File: config.mk
export PLATFORM = asap7
export DESIGN_NAME = apb_master
export DESIGN_NICKNAME = d
export VERILOG_FILES = /design/src/rtl/apb_master.sv
export SDC_FILE = /design/constraint.sdc
export NUM_CORES = 1
export LEC_CHECK = 0
export ABC_AREA = 1
export CAP_MARGIN = 30
export CORE_ASPECT_RATIO = 0.8
export CORE_UTILIZATION = 55
export CORNER = BC
export CTS_CLUSTER_DIAMETER = 15
export DETAILED_ROUTE_END_ITERATION = 8
export DONT_BUFFER_PORTS = 1
export GPL_ROUTABILITY_DRIVEN = 0
export PLACE_DENSITY = 0.85
export SLEW_MARGIN = 20
export SYNTH_ARGS = -nofsm -noshare
export SYNTH_HDL_FRONTEND = slang
export SYNTH_SLANG_ARGS = --single-unit
export TNS_END_PERCENT = 10
File: constraint.sdc
# times in ps, capacitances in fF
create_clock -name Pclk -period 280 [get_ports Pclk]
set_clock_uncertainty 5 [all_clocks]
set_input_delay 42 -clock Pclk [delete_from_list [all_inputs] [get_ports Pclk]]
set_output_delay 42 -clock Pclk [all_outputs]
set_load 5 [all_outputs]
File: src/rtl/apb_master.sv
// rtl/apb_master.sv - APB master FSM (IDLE/SETUP/ACCESS) with async active-high reset.
// Optional ACCESS wait-state timeout is enabled by defining APB_MASTER_TIMEOUT_EN.
module apb_master #(
  parameter int ASIZE   = 32,
  parameter int DSIZE   = 32,
  parameter int TIMEOUT = 16
) (
  input  logic             Pclk,
  input  logic             Presetn,
  input  logic [ASIZE-2:0] addr_temp,
  input  logic [DSIZE-1:0] data_temp,
  input  logic             write_enable,
  input  logic             transfer,
  input  logic             Pready,
  input  logic [DSIZE-1:0] Prdata,
  output logic             Psel,
  output logic             Penable,
  output logic             Pwrite,
  output logic [ASIZE-2:0] Paddr,
  output logic [DSIZE-1:0] Pdata,
  output logic [DSIZE-1:0] rdata_temp,
  output logic             Ptimeout
);

  typedef enum logic [1:0] {
    IDLE   = 2'd0,
    SETUP  = 2'd1,
    ACCESS = 2'd2
  } state_t;

  state_t state;
  logic   timeout_hit;

  assign Psel    = (state != IDLE);
  assign Penable = (state == ACCESS);

`ifdef APB_MASTER_TIMEOUT_EN
  localparam int CW = $clog2(TIMEOUT + 1);

  logic [CW-1:0] wait_cnt;
  logic          timeout_q;

  // wait_cnt holds the number of wait cycles already seen in this ACCESS phase
  assign timeout_hit = (state == ACCESS) && !Pready && (wait_cnt == CW'(TIMEOUT - 1));
  assign Ptimeout    = timeout_q;
`else
  // TIMEOUT has no effect in this build; the comparison is constant false
  assign timeout_hit = (TIMEOUT < 0);
  assign Ptimeout    = 1'b0;
`endif

  always_ff @(posedge Pclk or posedge Presetn) begin
    if (Presetn) begin
      state      <= IDLE;
      Pwrite     <= 1'b0;
      Paddr      <= '0;
      Pdata      <= '0;
      rdata_temp <= '0;
`ifdef APB_MASTER_TIMEOUT_EN
      wait_cnt   <= '0;
      timeout_q  <= 1'b0;
`endif
    end else begin
`ifdef APB_MASTER_TIMEOUT_EN
      timeout_q <= timeout_hit;
      if ((state == ACCESS) && !Pready && !timeout_hit)
        wait_cnt <= wait_cnt + 1'b1;
      else
        wait_cnt <= '0;
`endif
      case (state)
        IDLE: begin
          if (transfer) begin
            state  <= SETUP;
            Paddr  <= addr_temp;
            Pdata  <= data_temp;
            Pwrite <= write_enable;
          end
        end
        SETUP: begin
          state <= ACCESS;
        end
        ACCESS: begin
          if (Pready) begin
            if (!Pwrite)
              rdata_temp <= Prdata;
            if (transfer) begin
              state  <= SETUP;
              Paddr  <= addr_temp;
              Pdata  <= data_temp;
              Pwrite <= write_enable;
            end else begin
              state <= IDLE;
            end
          end else if (timeout_hit) begin
            state <= IDLE;
          end
        end
        default: state <= IDLE;
      endcase
    end
  end

endmodule

Word level (Yosys, flattened, before mapping)

Cells that the tools add are included.

Bits in registers: 98
Bits of input ports: 100
Output and inout port bits: 99
Logic and storage cells: 29

Eq/ne operators: 4
Mux-type cells: 13
Bitwise logic cells: 1
Reduce and logical (&&, ||, !) cells: 6

Operators with widths:

| kind                                                | count |
|---|---|
| two-way mux 32 bit                                  | 2 |
| case mux 32 bit (2 select lines)                    | 1 |
| two-way mux 31 bit                                  | 2 |
| case mux 31 bit (2 select lines)                    | 1 |
| case mux 2 bit (3 select lines)                     | 1 |
| two-way mux 2 bit                                   | 2 |
| inequality test 2 bit, second input constant        | 2 |
| AND reduction 2 bit                                 | 2 |
| nonzero test 2 bit                                  | 2 |
| two-way mux 1 bit                                   | 3 |
| AND reduction 3 bit                                 | 1 |
| equality test 2 x 1 -> 1 bit, second input constant | 1 |
| equality test 2 bit, second input constant          | 1 |
| zero test 2 bit                                     | 1 |
| case mux 1 bit (2 select lines)                     | 1 |
| NOT 1 bit                                           | 1 |

Logic depth before layout (Yosys ltp)

Gate-level depths: netlist (run 1).

Word-level depth: 3
Gate-level depth with buffers: 7
Gate-level depth less buffers: 5

Worst setup path after synthesis (run 1)

Ideal clock, no wire load.

Kind: flip-flop to flip-flop
From: register state[0]
To: register Paddr[10]
Library setup time: 15.0 ps
Data arrival time: 156.9 ps
Data required time: 260.0 ps
Setup slack: 103.1 ps
Stages on the path, launching flop included: 8
Path buffers: 2
Period minus slack after synthesis: 176.9 ps
Path through: DFFASRHQNx1 INVx2 NOR2x2 AOI21x1 BUFx6f BUFx12f NAND2x2 NAND2x2

Word-level cells in the longest chain between the ends: 3
Elaborated cells on any way between the ends: 6
Those cells by class: eq/ne (2); mux (1); reduce/logical (3)

Ends and longest elaborated chain:

| what                                                                  | RTL line | source |
|---|---|---|
| start, declared                                                       | 31       | `state_t state;` |
| start signal, assigned                                                | 54       | `state <= IDLE;` |
| start signal, assigned                                                | 74       | `state <= SETUP;` |
| start signal, assigned                                                | 81       | `state <= ACCESS;` |
| equality test 2 bit (*)                                               | n/a      |  |
| named net Penable                                                     | 17       | `output logic Penable,` |
| inequality test 2 bit (no line) or nonzero test 2 bit (tied branches) | n/a      |  |
| AND reduction 2 bit (no line)                                         | n/a      |  |
| end signal, assigned                                                  | 75       | `Paddr <= addr_temp;` |
| end signal, assigned                                                  | 89       | `Paddr <= addr_temp;` |
| end, declared                                                         | 19       | `output logic [ASIZE-2:0] Paddr,` |

The timed path passes the listed nets; every way through them passes the cells marked *.
A chain may end at the register's enable or synchronous reset.

Worst setup path after layout (run 1)

From: register state[0]
To: register Pdata[23]

Word-level cells in the longest chain between the ends: 3
Elaborated cells on any way between the ends: 6
Those cells by class: eq/ne (2); mux (1); reduce/logical (3)

Ends and longest elaborated chain:

| what                                                                  | RTL line | source |
|---|---|---|
| equality test 2 bit (*)                                               | n/a      |  |
| named net Penable                                                     | 17       |  |
| inequality test 2 bit (no line) or nonzero test 2 bit (tied branches) | n/a      |  |
| AND reduction 2 bit (no line)                                         | n/a      |  |
| end signal, assigned                                                  | 76       | `Pdata <= data_temp;` |
| end signal, assigned                                                  | 90       | `Pdata <= data_temp;` |
| end, declared                                                         | 20       | `output logic [DSIZE-1:0] Pdata,` |

Marks and branches as above.

==> metrics.txt, run 1 <==
# TYPE chip_impl_metric gauge
chip_impl_metric{name="dpl-instance-area",unit="sq um"} 83.4
chip_impl_metric{name="synth_cells",unit=""} 523
chip_impl_metric{name="timing.critical_path.fanout_max",unit=""} 13
chip_impl_metric{name="fp.dieW",unit="um"} 15.3
chip_impl_metric{name="fin_nets",unit=""} 911
chip_impl_metric{name="flip_flop_and_latch_count_after_synthesis",unit=""} 98
chip_impl_metric{name="drive_gt1_share",unit="%"} 40.5
chip_impl_metric{name="peak_vdd_ir",unit="mV"} 7.82
chip_impl_metric{name="finalMaxSlewViolations",unit=""} 0
chip_impl_metric{name="ctsLongestPathBuffers",unit=""} 2
chip_impl_metric{name="wl_m3",unit="um"} 876
chip_impl_metric{name="seq_area_frac_synth",unit="%"} 47.6
chip_impl_metric{name="cell_internal_pwr",unit="W"} 0.00108
chip_impl_metric{name="grt_usage",unit="%"} 10.3
chip_impl_metric{name="clk-insertion-delay-late",unit="ps"} 49
chip_impl_metric{name="leakage_power_figure",unit="nW"} 50.5
chip_impl_info{name="synth_commonest_cells",value="130 x INVx1_ASAP7_75t_R, 101 x NAND2x2_ASAP7_75t_R, 98 x DFFASRHQNx1_ASAP7_75t_R"} 1
chip_impl_metric{name="power.switching",unit="W"} 0.000981
chip_impl_metric{name="routed_via_density",unit=""} 6.08
chip_impl_metric{name="number_of_global_route_vias_before_repair",unit=""} 5196
chip_impl_metric{name="initial_core_util",unit="%"} 55.8
chip_impl_metric{name="numPortBuffers",unit=""} 0
chip_impl_metric{name="rows",unit=""} 39
chip_impl_metric{name="final_hold_viol_count",unit=""} 3
chip_impl_metric{name="wl_per_cell",unit="um"} 1.90
chip_impl_metric{name="max_freq",unit="MHz"} 4000
chip_impl_metric{name="synth.avg_cell_area",unit="sq um"} 0.149
chip_impl_metric{name="cp_data_required_time",unit="ps"} 311
chip_impl_metric{name="critPathMaxStageDelay",unit="ps"} 58
chip_impl_metric{name="antenna_cells",unit=""} 0
chip_impl_metric{name="layout-area-overhead-vs-synth",unit="%"} 26.8
chip_impl_metric{name="cts.repair_timing.setup_buffer_count",unit=""} 0
chip_impl_metric{name="die_height",unit="um"} 12.7
chip_impl_metric{name="dpl_worst_slack",unit="ps"} 50.8
chip_impl_info{name="worst_path_most_repeated_cell",value="NAND2x2_ASAP7_75t_R"} 1
chip_impl_info{name="postSynth.topFlopCell",value="DFFASRHQNx1_ASAP7_75t_R"} 1
chip_impl_metric{name="design.die.area",unit="sq um"} 194
chip_impl_info{name="most_common_cell_in_the_synthesized_netlist",value="INVx1_ASAP7_75t_R"} 1
chip_impl_info{name="crit_path_cell_trace",value="INVx2, NOR2x2, AOI21x1, BUFx3, NAND2x2, BUFx2, NAND2x2"} 1
chip_impl_info{name="post-synth-top-area-cell",value="DFFASRHQNx1_ASAP7_75t_R"} 1
chip_impl_metric{name="cts-buffers-inserted",unit=""} 9
chip_impl_metric{name="post-route-drc-count",unit=""} 0
chip_impl_info{name="cts_tree",value="done"} 1
chip_impl_info{name="worstSetupStartpoint",value="state[0]$_DFFE_PP0P_"} 1
chip_impl_metric{name="timing.max_cap.violations",unit=""} 0
chip_impl_metric{name="yosys.area.top_type_share",unit="%"} 47.6
chip_impl_metric{name="placeableCoreArea",unit="sq um"} 140
chip_impl_metric{name="routed_wl",unit="um"} 1700
chip_impl_metric{name="switching_share",unit="%"} 47.6
chip_impl_info{name="critical_path.slowest_cell",value="DFFASRHQNx1_ASAP7_75t_R"} 1
chip_impl_metric{name="clock_power_share",unit="%"} 14.4
chip_impl_metric{name="m2Wirelength",unit="um"} 471
chip_impl_info{name="worst_setup_path_start_kind",value="register"} 1
chip_impl_metric{name="finalWorstPathRequiredPeriod",unit="ps"} 250
chip_impl_metric{name="final_critical_path_setup_slack",unit="ps"} 30.2
chip_impl_metric{name="num_vias",unit=""} 5427
chip_impl_metric{name="grt_start_max_net_pins",unit=""} 65
chip_impl_metric{name="totalNegativeSetupSlack",unit="ps"} 0
chip_impl_metric{name="post_synth_instance_area",unit="sq um"} 78.0
chip_impl_info{name="run_status",value="finished with violations"} 1
chip_impl_info{name="clock_tree.root_cell",value="BUFx4_ASAP7_75t_R"} 1
chip_impl_info{name="synth.area.top_cells",value="DFFASRHQNx1_ASAP7_75t_R 48%, NAND2x2_ASAP7_75t_R 19%, OAI21x1_ASAP7_75t_R 14%"} 1
chip_impl_info{name="holdCritPathClass",value="input port to asynchronous set/reset pin"} 1
chip_impl_info{name="worstSetupEndpointType",value="register"} 1
chip_impl_metric{name="grt_first_pass_wirelength",unit="um"} 2560
chip_impl_metric{name="dp.final_hpwl",unit="um"} 1150
chip_impl_metric{name="worst-slew-pin-transition",unit="ps"} 169
chip_impl_metric{name="pwr-share-seq",unit="%"} 36.8
chip_impl_metric{name="firstDrtPassIters",unit=""} 4
chip_impl_metric{name="synth.distinct_cells",unit=""} 17
chip_impl_info{name="r2r_start",value="state[0]$_DFFE_PP0P_"} 1
chip_impl_metric{name="power-per-cell-area",unit="mW/mm^2"} 20800
chip_impl_metric{name="timing.reg2reg.worst_path_depth",unit=""} 7
chip_impl_info{name="setup_repair_after_global_routing_missed_its_margin",value="no"} 1
chip_impl_metric{name="whs",unit="ps"} -0.521
chip_impl_metric{name="sum_of_m4_wire_segment_lengths_after_detailed_routing",unit="um"} 221
chip_impl_metric{name="io_pins",unit=""} 199
chip_impl_metric{name="ctsHtreeMaxLevel",unit=""} 3
chip_impl_info{name="failed_checks",value="hold timing"} 1
chip_impl_metric{name="finalInstanceArea",unit="sq um"} 99.0
chip_impl_metric{name="period_share",unit="%"} 89.2
chip_impl_metric{name="global_route.overflow_total",unit=""} 0
chip_impl_metric{name="synthesis.yosys.warnings",unit=""} 1
chip_impl_metric{name="final-setup-viol-count",unit=""} 0
chip_impl_info{name="crit_type",value="register to register"} 1
chip_impl_metric{name="arrival_worst_endpoint",unit="ps"} 280
chip_impl_metric{name="cts.sinks",unit=""} 98
chip_impl_metric{name="clk_transition_reported_paths",unit="ps"} 22
chip_impl_metric{name="power.share.combinational",unit="%"} 48.8
chip_impl_metric{name="drt-initial-drc-count",unit=""} 56
chip_impl_metric{name="max-slew-margin-rel",unit="%"} 47.3
chip_impl_metric{name="synth_async_sr_flop_share",unit="%"} 100
chip_impl_metric{name="drtAntennaViolNets",unit=""} 0
## worst max-delay path: cells and delay by family, from the launching register on
family          cells  cell delay (ps)
compound gates      1               40
buf+inv             3               84
flops               1               58
simple gates        3               36
## per-stage QoR
| stage | total power, W | util [%] | hold slack [ps] | std cells |
|---|---|---|---|---|
| 4_1_cts | 0.00204 | 68.2 | -16.0 | 843 |
| 2_1_floorplan | 0.00164 | - | 37.7 | 620 |
| 3_5_place_dp | 0.00170 | 59.6 | 38.4 | 686 |
| 5_1_grt | 0.00212 | 70.8 | 1.63 | 893 |
| 6_report | 0.00206 | 70.8 | -0.521 | 893 |
| 3_3_place_gp | 0.00168 | 59.6 | 38.0 | 686 |
## power by group through the flow
stage          clock network (W)  registers, W  logic (W)
6_report                0.000296      0.000758    0.00101
5_1_grt                 0.000312      0.000766    0.00105
4_1_cts                 0.000300      0.000757   0.000982
3_5_place_dp                   0      0.000772   0.000924
3_3_place_gp                   0      0.000769   0.000912
2_1_floorplan                  0      0.000767   0.000869
## logic make-up after synthesis
logic type	count (synthesis)	synth area share, %
and+or+nand+nor	166	26.3
DFF	98	47.6
other	2	0.112
AOI/OAI and AO/OA	98	14.6
buffers and inverters	159	11.4
## worst paths after layout
| check | to | slack (ps) |
|---|---|---|
| min in group Pclk | rdata_temp[19]$_DFFE_PP0P_ | 7 |
| worst min-delay path | rdata_temp[17]$_DFFE_PP0P_ | -0.5 |
| max in group asynchronous | Paddr[8]$_DFFE_PP0P_ | 190 |
| worst max register to register | Pdata[23]$_DFFE_PP0P_ | 30 |
| worst min register to register | Paddr[5]$_DFFE_PP0P_ | 56 |
| worst max-delay path | Pdata[23]$_DFFE_PP0P_ | 30 |
## repair_timing
action / CTS / global route
hold endpoints to repair: 96 / 25
endpoints found under the setup margin: 0 / 0
hold buffers: 142 / 50
gates resized for setup: 0 / 0
## metal layers
layer	global-route usage, %	part of all wire [%]
M2	18.8	28
M3	22.1	52
M4	5.52	13
M5	4.31	7.4
M6	0	0
M7	0	0
## cell type report
cell class	count	area [sq um]
flip-flops and latches	98	37.1
multi-input cells	264	32.1
well taps	78	2.27
fillers	577	40.9
clock buffers	10	1.15
tie cells	99	4.33
repair buffers	208	15.7
clock inverters	5	0.452
inverters	131	5.76
## cells in the final DEF (no fill, tap or decap), drive strengths merged
cell type,count
AND2,1
AO21,1
AOI21,1
BUF,218
DFFASRHQN,98
INV,136
NAND2,163
NOR2,1
NOR3,1
OAI21,96
TIEHI,98
TIELO,1
## registers in the layout, indices dropped and copies added (netlist names)
register / flops
Pdata: 32
Paddr: 31
state: 2
rdata_temp: 32
Pwrite: 1
No activity file was read; power rests on OpenSTA's default activity.
==> run 2, diff against run 1 <==
- ABC_AREA: 1 -> unset
- CAP_MARGIN: 30 -> 10
==> run 2 against run 1 <==
Compared with the run above: the run now ends clean; maximum frequency is 5.4% higher; power is 3.1% lower; die area shrank 12%; count of clock-buffer cells in the layout up 1; non-clock buffer count fell by 85; critical path depth fell by 2; area after synthesis is 14% lower; via count down 9.4%; critical path type unchanged; critical endpoint is now Paddr[17]$_DFFE_PP0P_; highest routed layer unchanged.
==> metrics.txt, run 2 <==
# TYPE chip_impl_metric gauge
chip_impl_info{name="run_status",value="finished clean"} 1
chip_impl_metric{name="ctsLongestPathBuffers",unit=""} 2
chip_impl_metric{name="grt_start_max_net_pins",unit=""} 99
chip_impl_metric{name="cts-buffers-inserted",unit=""} 9
chip_impl_metric{name="io_pins",unit=""} 199
chip_impl_info{name="worstSetupStartpoint",value="state[1]$_DFFE_PP0P_"} 1
chip_impl_metric{name="global_route.overflow_total",unit=""} 0
chip_impl_metric{name="initial_core_util",unit="%"} 56.2
chip_impl_info{name="critical_path.slowest_cell",value="DFFASRHQNx1_ASAP7_75t_R"} 1
chip_impl_info{name="cts_tree",value="done"} 1
chip_impl_info{name="most_common_cell_in_the_synthesized_netlist",value="INVx1_ASAP7_75t_R"} 1
chip_impl_metric{name="max-slew-margin-rel",unit="%"} 36.6
chip_impl_metric{name="cts.repair_timing.setup_buffer_count",unit=""} 0
chip_impl_metric{name="critPathMaxStageDelay",unit="ps"} 55
chip_impl_metric{name="worst-slew-pin-transition",unit="ps"} 203
chip_impl_metric{name="clock_power_share",unit="%"} 14.4
chip_impl_metric{name="firstDrtPassIters",unit=""} 4
chip_impl_metric{name="routed_via_density",unit=""} 6.65
chip_impl_metric{name="design.die.area",unit="sq um"} 170
chip_impl_metric{name="fp.dieW",unit="um"} 14.3
chip_impl_metric{name="clk_transition_reported_paths",unit="ps"} 21
chip_impl_metric{name="num-fill-cells",unit=""} 508
chip_impl_metric{name="numPortBuffers",unit=""} 0
chip_impl_metric{name="layout-area-overhead-vs-synth",unit="%"} 20.1
chip_impl_metric{name="timing.critical_path.fanout_max",unit=""} 64
chip_impl_info{name="synth.area.top_cells",value="DFFASRHQNx1_ASAP7_75t_R 55%, OA21x2_ASAP7_75t_R 9.8%, INVx1_ASAP7_75t_R 8.6%"} 1
chip_impl_metric{name="finalInstanceArea",unit="sq um"} 80.4
chip_impl_metric{name="post_synth_instance_area",unit="sq um"} 67.0
chip_impl_info{name="clock_tree.root_cell",value="BUFx4_ASAP7_75t_R"} 1
chip_impl_metric{name="synth.distinct_cells",unit=""} 20
chip_impl_metric{name="synth.avg_cell_area",unit="sq um"} 0.144
chip_impl_metric{name="synth_async_sr_flop_share",unit="%"} 100
chip_impl_info{name="layout.cells.most_common_list",value="130 x INVx1_ASAP7_75t_R, 117 x BUFx2_ASAP7_75t_R, 98 x DFFASRHQNx1_ASAP7_75t_R, 98 x TIEHIx1_ASAP7_75t_R"} 1
chip_impl_metric{name="finalWorstPathRequiredPeriod",unit="ps"} 237
chip_impl_metric{name="yosys.area.top_type_share",unit="%"} 55.5
chip_impl_metric{name="final-setup-viol-count",unit=""} 0
chip_impl_metric{name="sum_of_m4_wire_segment_lengths_after_detailed_routing",unit="um"} 203
chip_impl_metric{name="final_hold_viol_count",unit=""} 0
chip_impl_metric{name="whs",unit="ps"} 2.47
chip_impl_info{name="layout.cells.most_common",value="INVx1_ASAP7_75t_R"} 1
chip_impl_metric{name="routed_wl",unit="um"} 1480
chip_impl_info{name="highest_routed_metal_layer",value="M5"} 1
chip_impl_metric{name="power-per-cell-area",unit="mW/mm^2"} 24800
chip_impl_metric{name="cp_data_required_time",unit="ps"} 310
chip_impl_info{name="postSynth.topFlopCell",value="DFFASRHQNx1_ASAP7_75t_R"} 1
chip_impl_metric{name="period_share",unit="%"} 84.7
chip_impl_metric{name="drtAntennaViolNets",unit=""} 0
chip_impl_info{name="r2r_start",value="state[1]$_DFFE_PP0P_"} 1
chip_impl_metric{name="num_vias",unit=""} 4917
chip_impl_metric{name="totalNegativeSetupSlack",unit="ps"} 0
chip_impl_metric{name="arrival_worst_endpoint",unit="ps"} 267
chip_impl_metric{name="clk-insertion-delay-late",unit="ps"} 48
chip_impl_metric{name="finalMaxSlewViolations",unit=""} 0
chip_impl_metric{name="timing.reg2reg.worst_path_depth",unit=""} 5
chip_impl_metric{name="dpl-instance-area",unit="sq um"} 70.3
chip_impl_metric{name="dp.final_hpwl",unit="um"} 972
chip_impl_info{name="crit_path_cell_trace",value="INVx2, AO21x2, BUFx3, OA21x2, BUFx2"} 1
chip_impl_metric{name="post-route-drc-count",unit=""} 0
chip_impl_metric{name="number_of_global_route_vias_before_repair",unit=""} 4556
chip_impl_metric{name="ctsHtreeMaxLevel",unit=""} 3
chip_impl_metric{name="grt_usage",unit="%"} 10.2
chip_impl_info{name="synth_commonest_cells",value="131 x INVx1_ASAP7_75t_R, 98 x DFFASRHQNx1_ASAP7_75t_R, 64 x OA21x2_ASAP7_75t_R, 64 x OR2x2_ASAP7_75t_R"} 1
chip_impl_metric{name="flip_flop_and_latch_count_after_synthesis",unit=""} 98
chip_impl_metric{name="dpl_worst_slack",unit="ps"} 74.3
chip_impl_metric{name="cts.sinks",unit=""} 98
chip_impl_metric{name="rows",unit=""} 36
chip_impl_metric{name="peak_vdd_ir",unit="mV"} 6.24
chip_impl_info{name="crit_type",value="register to register"} 1
chip_impl_metric{name="grt_first_pass_wirelength",unit="um"} 2220
chip_impl_metric{name="placeableCoreArea",unit="sq um"} 119
chip_impl_metric{name="wl_m3",unit="um"} 706
chip_impl_info{name="setup_repair_after_global_routing_missed_its_margin",value="no"} 1
chip_impl_metric{name="pwr-share-seq",unit="%"} 43.7
chip_impl_metric{name="leakage_power_figure",unit="nW"} 37.8
chip_impl_info{name="holdCritPathClass",value="input port to register"} 1
chip_impl_metric{name="seq_area_frac_synth",unit="%"} 55.5
chip_impl_metric{name="drt-initial-drc-count",unit=""} 148
chip_impl_metric{name="power.share.combinational",unit="%"} 41.9
chip_impl_metric{name="fin_nets",unit=""} 763
chip_impl_metric{name="finish.utilization",unit="%"} 67.5
chip_impl_info{name="worst_setup_path_start_kind",value="register"} 1
chip_impl_metric{name="max_freq",unit="MHz"} 4220
chip_impl_metric{name="die_height",unit="um"} 11.9
chip_impl_metric{name="drive_gt1_share",unit="%"} 40.6
chip_impl_info{name="biggestRegsByFlops",value="Pdata: 32 flops, rdata_temp: 32 flops, Paddr: 31 flops"} 1
chip_impl_info{name="hold_path_startpoint",value="data_temp[11]"} 1
chip_impl_metric{name="cell_internal_pwr",unit="W"} 0.00116
chip_impl_metric{name="switching_share",unit="%"} 41.8
chip_impl_metric{name="final_critical_path_setup_slack",unit="ps"} 42.9
chip_impl_metric{name="synthesis.yosys.warnings",unit=""} 1
chip_impl_metric{name="synth_cells",unit=""} 464
chip_impl_info{name="post-synth-top-area-cell",value="DFFASRHQNx1_ASAP7_75t_R"} 1
chip_impl_metric{name="wl_per_cell",unit="um"} 2.00
chip_impl_metric{name="worstHoldPathCells",unit=""} 2
chip_impl_metric{name="timing.max_cap.violations",unit=""} 0
chip_impl_metric{name="antenna_cells",unit=""} 0
chip_impl_metric{name="m2Wirelength",unit="um"} 430
chip_impl_info{name="worstSetupEndpointType",value="register"} 1
chip_impl_metric{name="power.switching",unit="W"} 0.000834
[run 2: cell types whose count changed after synthesis, moves of 31 or more]
cell                 delta
NAND2x2_ASAP7_75t_R   -101
OAI21x1_ASAP7_75t_R    -96
OA21x2_ASAP7_75t_R     +64
OR2x2_ASAP7_75t_R      +64
NAND2x1_ASAP7_75t_R    -60
AND5x1_ASAP7_75t_R     +32
AOI21x1_ASAP7_75t_R    +31
[run 2: metal layers]
metal / GRT usage, % / up-vias
M1: - / 1723
M2: 20.3 / 2562
M3: 20.3 / 485
M4: 4.63 / 147
M5: 5.21 / 0
M6: 0 / 0
M7: 0 / -
[run 2: repair_timing]
item / CTS / global route
hold buffers: 81 / 36
gates resized for setup: 0 / 0
endpoints found under the hold margin: 64 / 36
endpoints found under the setup margin: 0 / 0
[run 2: worst max-delay path, delay by kind of cell, from the launching register on]
kind                   cells  cell delay, ps
buffers and inverters      3              57
flip-flops                 1              55
AO/OA/AOI/OAI              2              53
[run 2: path summary, 6_finish.rpt]
kind	slack (ps)	endpoint
setup / recovery	43	Paddr[17]$_DFFE_PP0P_
hold / removal	2	Pdata[11]$_DFFE_PP0P_
setup reg to reg	43	Paddr[17]$_DFFE_PP0P_
hold reg to reg	34	rdata_temp[17]$_DFFE_PP0P_
max in group asynchronous	208	rdata_temp[29]$_DFFE_PP0P_
min in group asynchronous	14	Paddr[18]$_DFFE_PP0P_
[run 2: layout make-up]
| cell class | instances | area, sq um | area share, % |
|---|---|---|---|
| Clock inverter | 4 | 0.321 | 0.399 |
| Inverter | 133 | 5.88 | 7.31 |
| Clock buffer | 11 | 1.27 | 1.58 |
| Tie cell | 99 | 4.33 | 5.39 |
| Timing Repair Buffer | 123 | 9.11 | 11.3 |
| Sequential cell | 98 | 37.1 | 46.2 |
| Tap cell | 72 | 2.10 | 2.61 |
| Multi-Input combinational cell | 199 | 20.2 | 25.2 |
[run 2: power groups by stage]
stage	registers [W]	clock network (W)	logic [W]
4_1_cts	0.000870	0.000291	0.000820
3_3_place_gp	0.000883	0	0.000766
3_5_place_dp	0.000885	0	0.000777
6_report	0.000871	0.000288	0.000837
2_1_floorplan	0.000877	0	0.000756
5_1_grt	0.000881	0.000304	0.000865
[run 2: kinds of logic after synthesis]
kind of cell / Yosys count / share of synthesized area (%)
other cells: 2 / 0.131
buf+inv: 165 / 14.2
simple gates: 101 / 14.6
compound gates: 98 / 15.6
flops: 98 / 55.5
[run 2: stage by stage]
stage               total power [W]  std cells
finish                      0.00200        739
detailed placement          0.00166        607
floorplan                   0.00163        561
CTS                         0.00198        703
global placement            0.00165        607
global route                0.00205        739
==> run 3, diff against run 2 <==
- ABC_AREA: unset -> 1
- PLACE_DENSITY: 0.85 -> 0.88
- clock period: 280 -> 210 ps (I/O delays scaled with it)
==> run 3 against run 2 <==
Compared with the run above: cell area increased by 33%; worst hold slack worse by 0.70 ps; count of clock-buffer cells in the layout rose by 1; flip-flop and latch count unchanged; clock power rose by 42%; wire length grew 27%; via count up 19%; maximum frequency grew 16%; critical path type unchanged; largest power group is now combinational logic.
==> metrics.txt, run 3 (synthesis results as in run 1) <==
# TYPE chip_impl_metric gauge
chip_impl_metric{name="drive_gt1_share",unit="%"} 46.8
chip_impl_metric{name="timing.critical_path.fanout_max",unit=""} 11
chip_impl_metric{name="grt_first_pass_wirelength",unit="um"} 2570
chip_impl_metric{name="fin_nets",unit=""} 1007
chip_impl_metric{name="routed_wl",unit="um"} 1880
chip_impl_metric{name="finish.utilization",unit="%"} 76.3
chip_impl_info{name="holdCritPathClass",value="input port to register"} 1
chip_impl_metric{name="ctsHtreeMaxLevel",unit=""} 3
chip_impl_metric{name="flop_to_flop_setup_slack",unit="ps"} 5
chip_impl_metric{name="placeableCoreArea",unit="sq um"} 140
chip_impl_metric{name="dp.final_hpwl",unit="um"} 1150
chip_impl_info{name="worst_setup_path_start_kind",value="register"} 1
chip_impl_info{name="cts_tree",value="done"} 1
chip_impl_metric{name="initial_core_util",unit="%"} 55.8
chip_impl_metric{name="ctsLongestPathBuffers",unit=""} 2
chip_impl_metric{name="die_height",unit="um"} 12.7
chip_impl_metric{name="clk-insertion-delay-late",unit="ps"} 49
chip_impl_metric{name="whs",unit="ps"} 1.77
chip_impl_metric{name="number_of_global_route_vias_before_repair",unit=""} 5247
chip_impl_metric{name="drt-initial-drc-count",unit=""} 153
chip_impl_metric{name="power.share.combinational",unit="%"} 52.8
chip_impl_metric{name="final-setup-viol-count",unit=""} 0
chip_impl_info{name="run_status",value="finished clean"} 1
chip_impl_metric{name="fp.dieW",unit="um"} 15.3
chip_impl_metric{name="peak_vdd_ir",unit="mV"} 12.5
chip_impl_metric{name="grt_start_max_net_pins",unit=""} 65
chip_impl_metric{name="drtAntennaViolNets",unit=""} 0
chip_impl_metric{name="switching_share",unit="%"} 45.6
chip_impl_metric{name="layout-area-overhead-vs-synth",unit="%"} 36.7
chip_impl_metric{name="num-fill-cells",unit=""} 507
chip_impl_info{name="crit_type",value="register to register"} 1
chip_impl_metric{name="design.die.area",unit="sq um"} 194
chip_impl_metric{name="num_vias",unit=""} 5859
chip_impl_metric{name="pwr-share-seq",unit="%"} 33.6
chip_impl_info{name="setup_repair_after_global_routing_missed_its_margin",value="no"} 1
chip_impl_metric{name="power-per-cell-area",unit="mW/mm^2"} 28200
chip_impl_metric{name="dp_cells",unit=""} 692
chip_impl_metric{name="arrival_worst_endpoint",unit="ps"} 236
chip_impl_info{name="clock_tree.root_cell",value="BUFx4_ASAP7_75t_R"} 1
chip_impl_metric{name="wl_per_cell",unit="um"} 1.90
chip_impl_metric{name="post-route-drc-count",unit=""} 0
chip_impl_metric{name="firstDrtPassIters",unit=""} 4
chip_impl_metric{name="period_share",unit="%"} 97.4
chip_impl_metric{name="cell_internal_pwr",unit="W"} 0.00164
chip_impl_info{name="layout.cells.most_common_list",value="282 x BUFx2_ASAP7_75t_R, 129 x INVx1_ASAP7_75t_R, 102 x NAND2x2_ASAP7_75t_R, 98 x DFFASRHQNx1_ASAP7_75t_R, 98 x TIEHIx1_ASAP7_75t_R"} 1
chip_impl_metric{name="cp_data_required_time",unit="ps"} 241
chip_impl_metric{name="max-slew-margin-rel",unit="%"} 57.7
chip_impl_metric{name="leakage_power_figure",unit="nW"} 55.5
chip_impl_metric{name="io_pins",unit=""} 199
chip_impl_info{name="layout.cells.most_common",value="BUFx2_ASAP7_75t_R"} 1
chip_impl_metric{name="cts-buffers-inserted",unit=""} 9
chip_impl_metric{name="totalNegativeSetupSlack",unit="ps"} 0
chip_impl_metric{name="antenna_cells",unit=""} 0
chip_impl_metric{name="wl_m3",unit="um"} 984
chip_impl_metric{name="cts.sinks",unit=""} 98
chip_impl_metric{name="rows",unit=""} 39
chip_impl_metric{name="worst-slew-pin-transition",unit="ps"} 135
chip_impl_metric{name="max_freq",unit="MHz"} 4890
chip_impl_metric{name="numPortBuffers",unit=""} 0
chip_impl_metric{name="routed_via_density",unit=""} 5.92
chip_impl_metric{name="global_route.overflow_total",unit=""} 0
chip_impl_metric{name="finalMaxSlewViolations",unit=""} 0
chip_impl_metric{name="sum_of_m4_wire_segment_lengths_after_detailed_routing",unit="um"} 286
chip_impl_metric{name="grt_usage",unit="%"} 10.4
chip_impl_metric{name="total_of_cells_resized_after_clock_tree_synthesis",unit=""} 0
chip_impl_metric{name="power.switching",unit="W"} 0.00137
chip_impl_metric{name="clock_power_share",unit="%"} 13.6
chip_impl_info{name="worstSetupEndpointType",value="register"} 1
chip_impl_metric{name="final_hold_viol_count",unit=""} 0
chip_impl_metric{name="clk_transition_reported_paths",unit="ps"} 22
chip_impl_metric{name="m2Wirelength",unit="um"} 497
chip_impl_info{name="biggestRegsByFlops",value="Pdata: 32 flops, rdata_temp: 32 flops, Paddr: 31 flops"} 1
chip_impl_metric{name="finalWorstPathRequiredPeriod",unit="ps"} 205
chip_impl_metric{name="timing.max_cap.violations",unit=""} 0
chip_impl_metric{name="final_cells",unit=""} 989
==> run 3: final cells by class <==
| type | instances | area [sq um] | share of cell area, % |
|---|---|---|---|
| Clock buffer | 12 | 1.40 | 1.31 |
| Clock inverter | 3 | 0.277 | 0.260 |
| Inverter | 131 | 5.76 | 5.40 |
| Multi-Input combinational cell | 264 | 32.1 | 30.1 |
| Sequential cell | 98 | 37.1 | 34.8 |
| Tap cell | 78 | 2.27 | 2.13 |
| Tie cell | 99 | 4.33 | 4.06 |
| Timing Repair Buffer | 304 | 23.4 | 21.9 |
==> run 3: worst paths after layout <==
check / startpoint / endpoint / depth (start not counted)
max: state[0]$_DFFE_PP0P_ / Paddr[29]$_DFFE_PP0P_ / 9
min: addr_temp[20] / Paddr[20]$_DFFE_PP0P_ / 4
max reg2reg: state[0]$_DFFE_PP0P_ / Paddr[29]$_DFFE_PP0P_ / 9
min reg2reg: Pdata[25]$_DFFE_PP0P_ / Pdata[25]$_DFFE_PP0P_ / 3
max in group asynchronous: Presetn / Pdata[12]$_DFFE_PP0P_ / 4
min in group asynchronous: Presetn / rdata_temp[15]$_DFFE_PP0P_ / 4
==> run 3: power by group through the flow <==
| stage | logic, W | clock network (W) | registers (W) |
|---|---|---|---|
| final | 0.00159 | 0.000410 | 0.00101 |
| after floorplan | 0.00116 | 0 | 0.00102 |
| after CTS | 0.00143 | 0.000413 | 0.00101 |
| after detailed placement | 0.00125 | 0 | 0.00103 |
| after global placement | 0.00123 | 0 | 0.00102 |
| after global routing | 0.00165 | 0.000431 | 0.00102 |
==> run 3: metrics by stage <==
step | setup WS [ps] | instance area [sq um] | total power [W]
floorplan | 33.1 | 82.3 | 0.00218
global placement | 31.1 | 84.4 | 0.00225
detailed placement | 28.9 | 84.4 | 0.00228
CTS | 2.98 | 96.4 | 0.00284
global route | 1.39 | 107 | 0.00310
finish | 5.45 | 107 | 0.00301
==> run 3: what timing repair did <==
item | in CTS | in global routing
endpoints found under the hold margin | 194 | 149
endpoints found under the setup margin | 0 | 16
setup buffers | 0 | 1
hold buffers | 142 | 139
==> run 3: routing by layer <==
| layer | GRT usage, % | vias up | part of all wire [%] |
|---|---|---|---|
| M5 | 4.25 | 4 | 5.9 |
| M6 | 0 | 2 | 0 |
| M3 | 21.0 | 490 | 52 |
| M7 | 0 | - | 0 |
| M2 | 19.7 | 3061 | 26 |
| M4 | 6.53 | 125 | 15 |
| M1 | - | 2177 | - |
==> run 3: worst max-delay path, stage by stage (launching register included) <==
cell and delay, ps:
DFFASRHQNx1_ASAP7_75t_R 49, BUFx3_ASAP7_75t_R 19, NAND2x2_ASAP7_75t_R 9, AOI21x1_ASAP7_75t_R 15, BUFx6f_ASAP7_75t_R 18, BUFx6f_ASAP7_75t_R 24, NAND2x2_ASAP7_75t_R 8, BUFx2_ASAP7_75t_R 17
NAND2x2_ASAP7_75t_R 7, BUFx2_ASAP7_75t_R 14
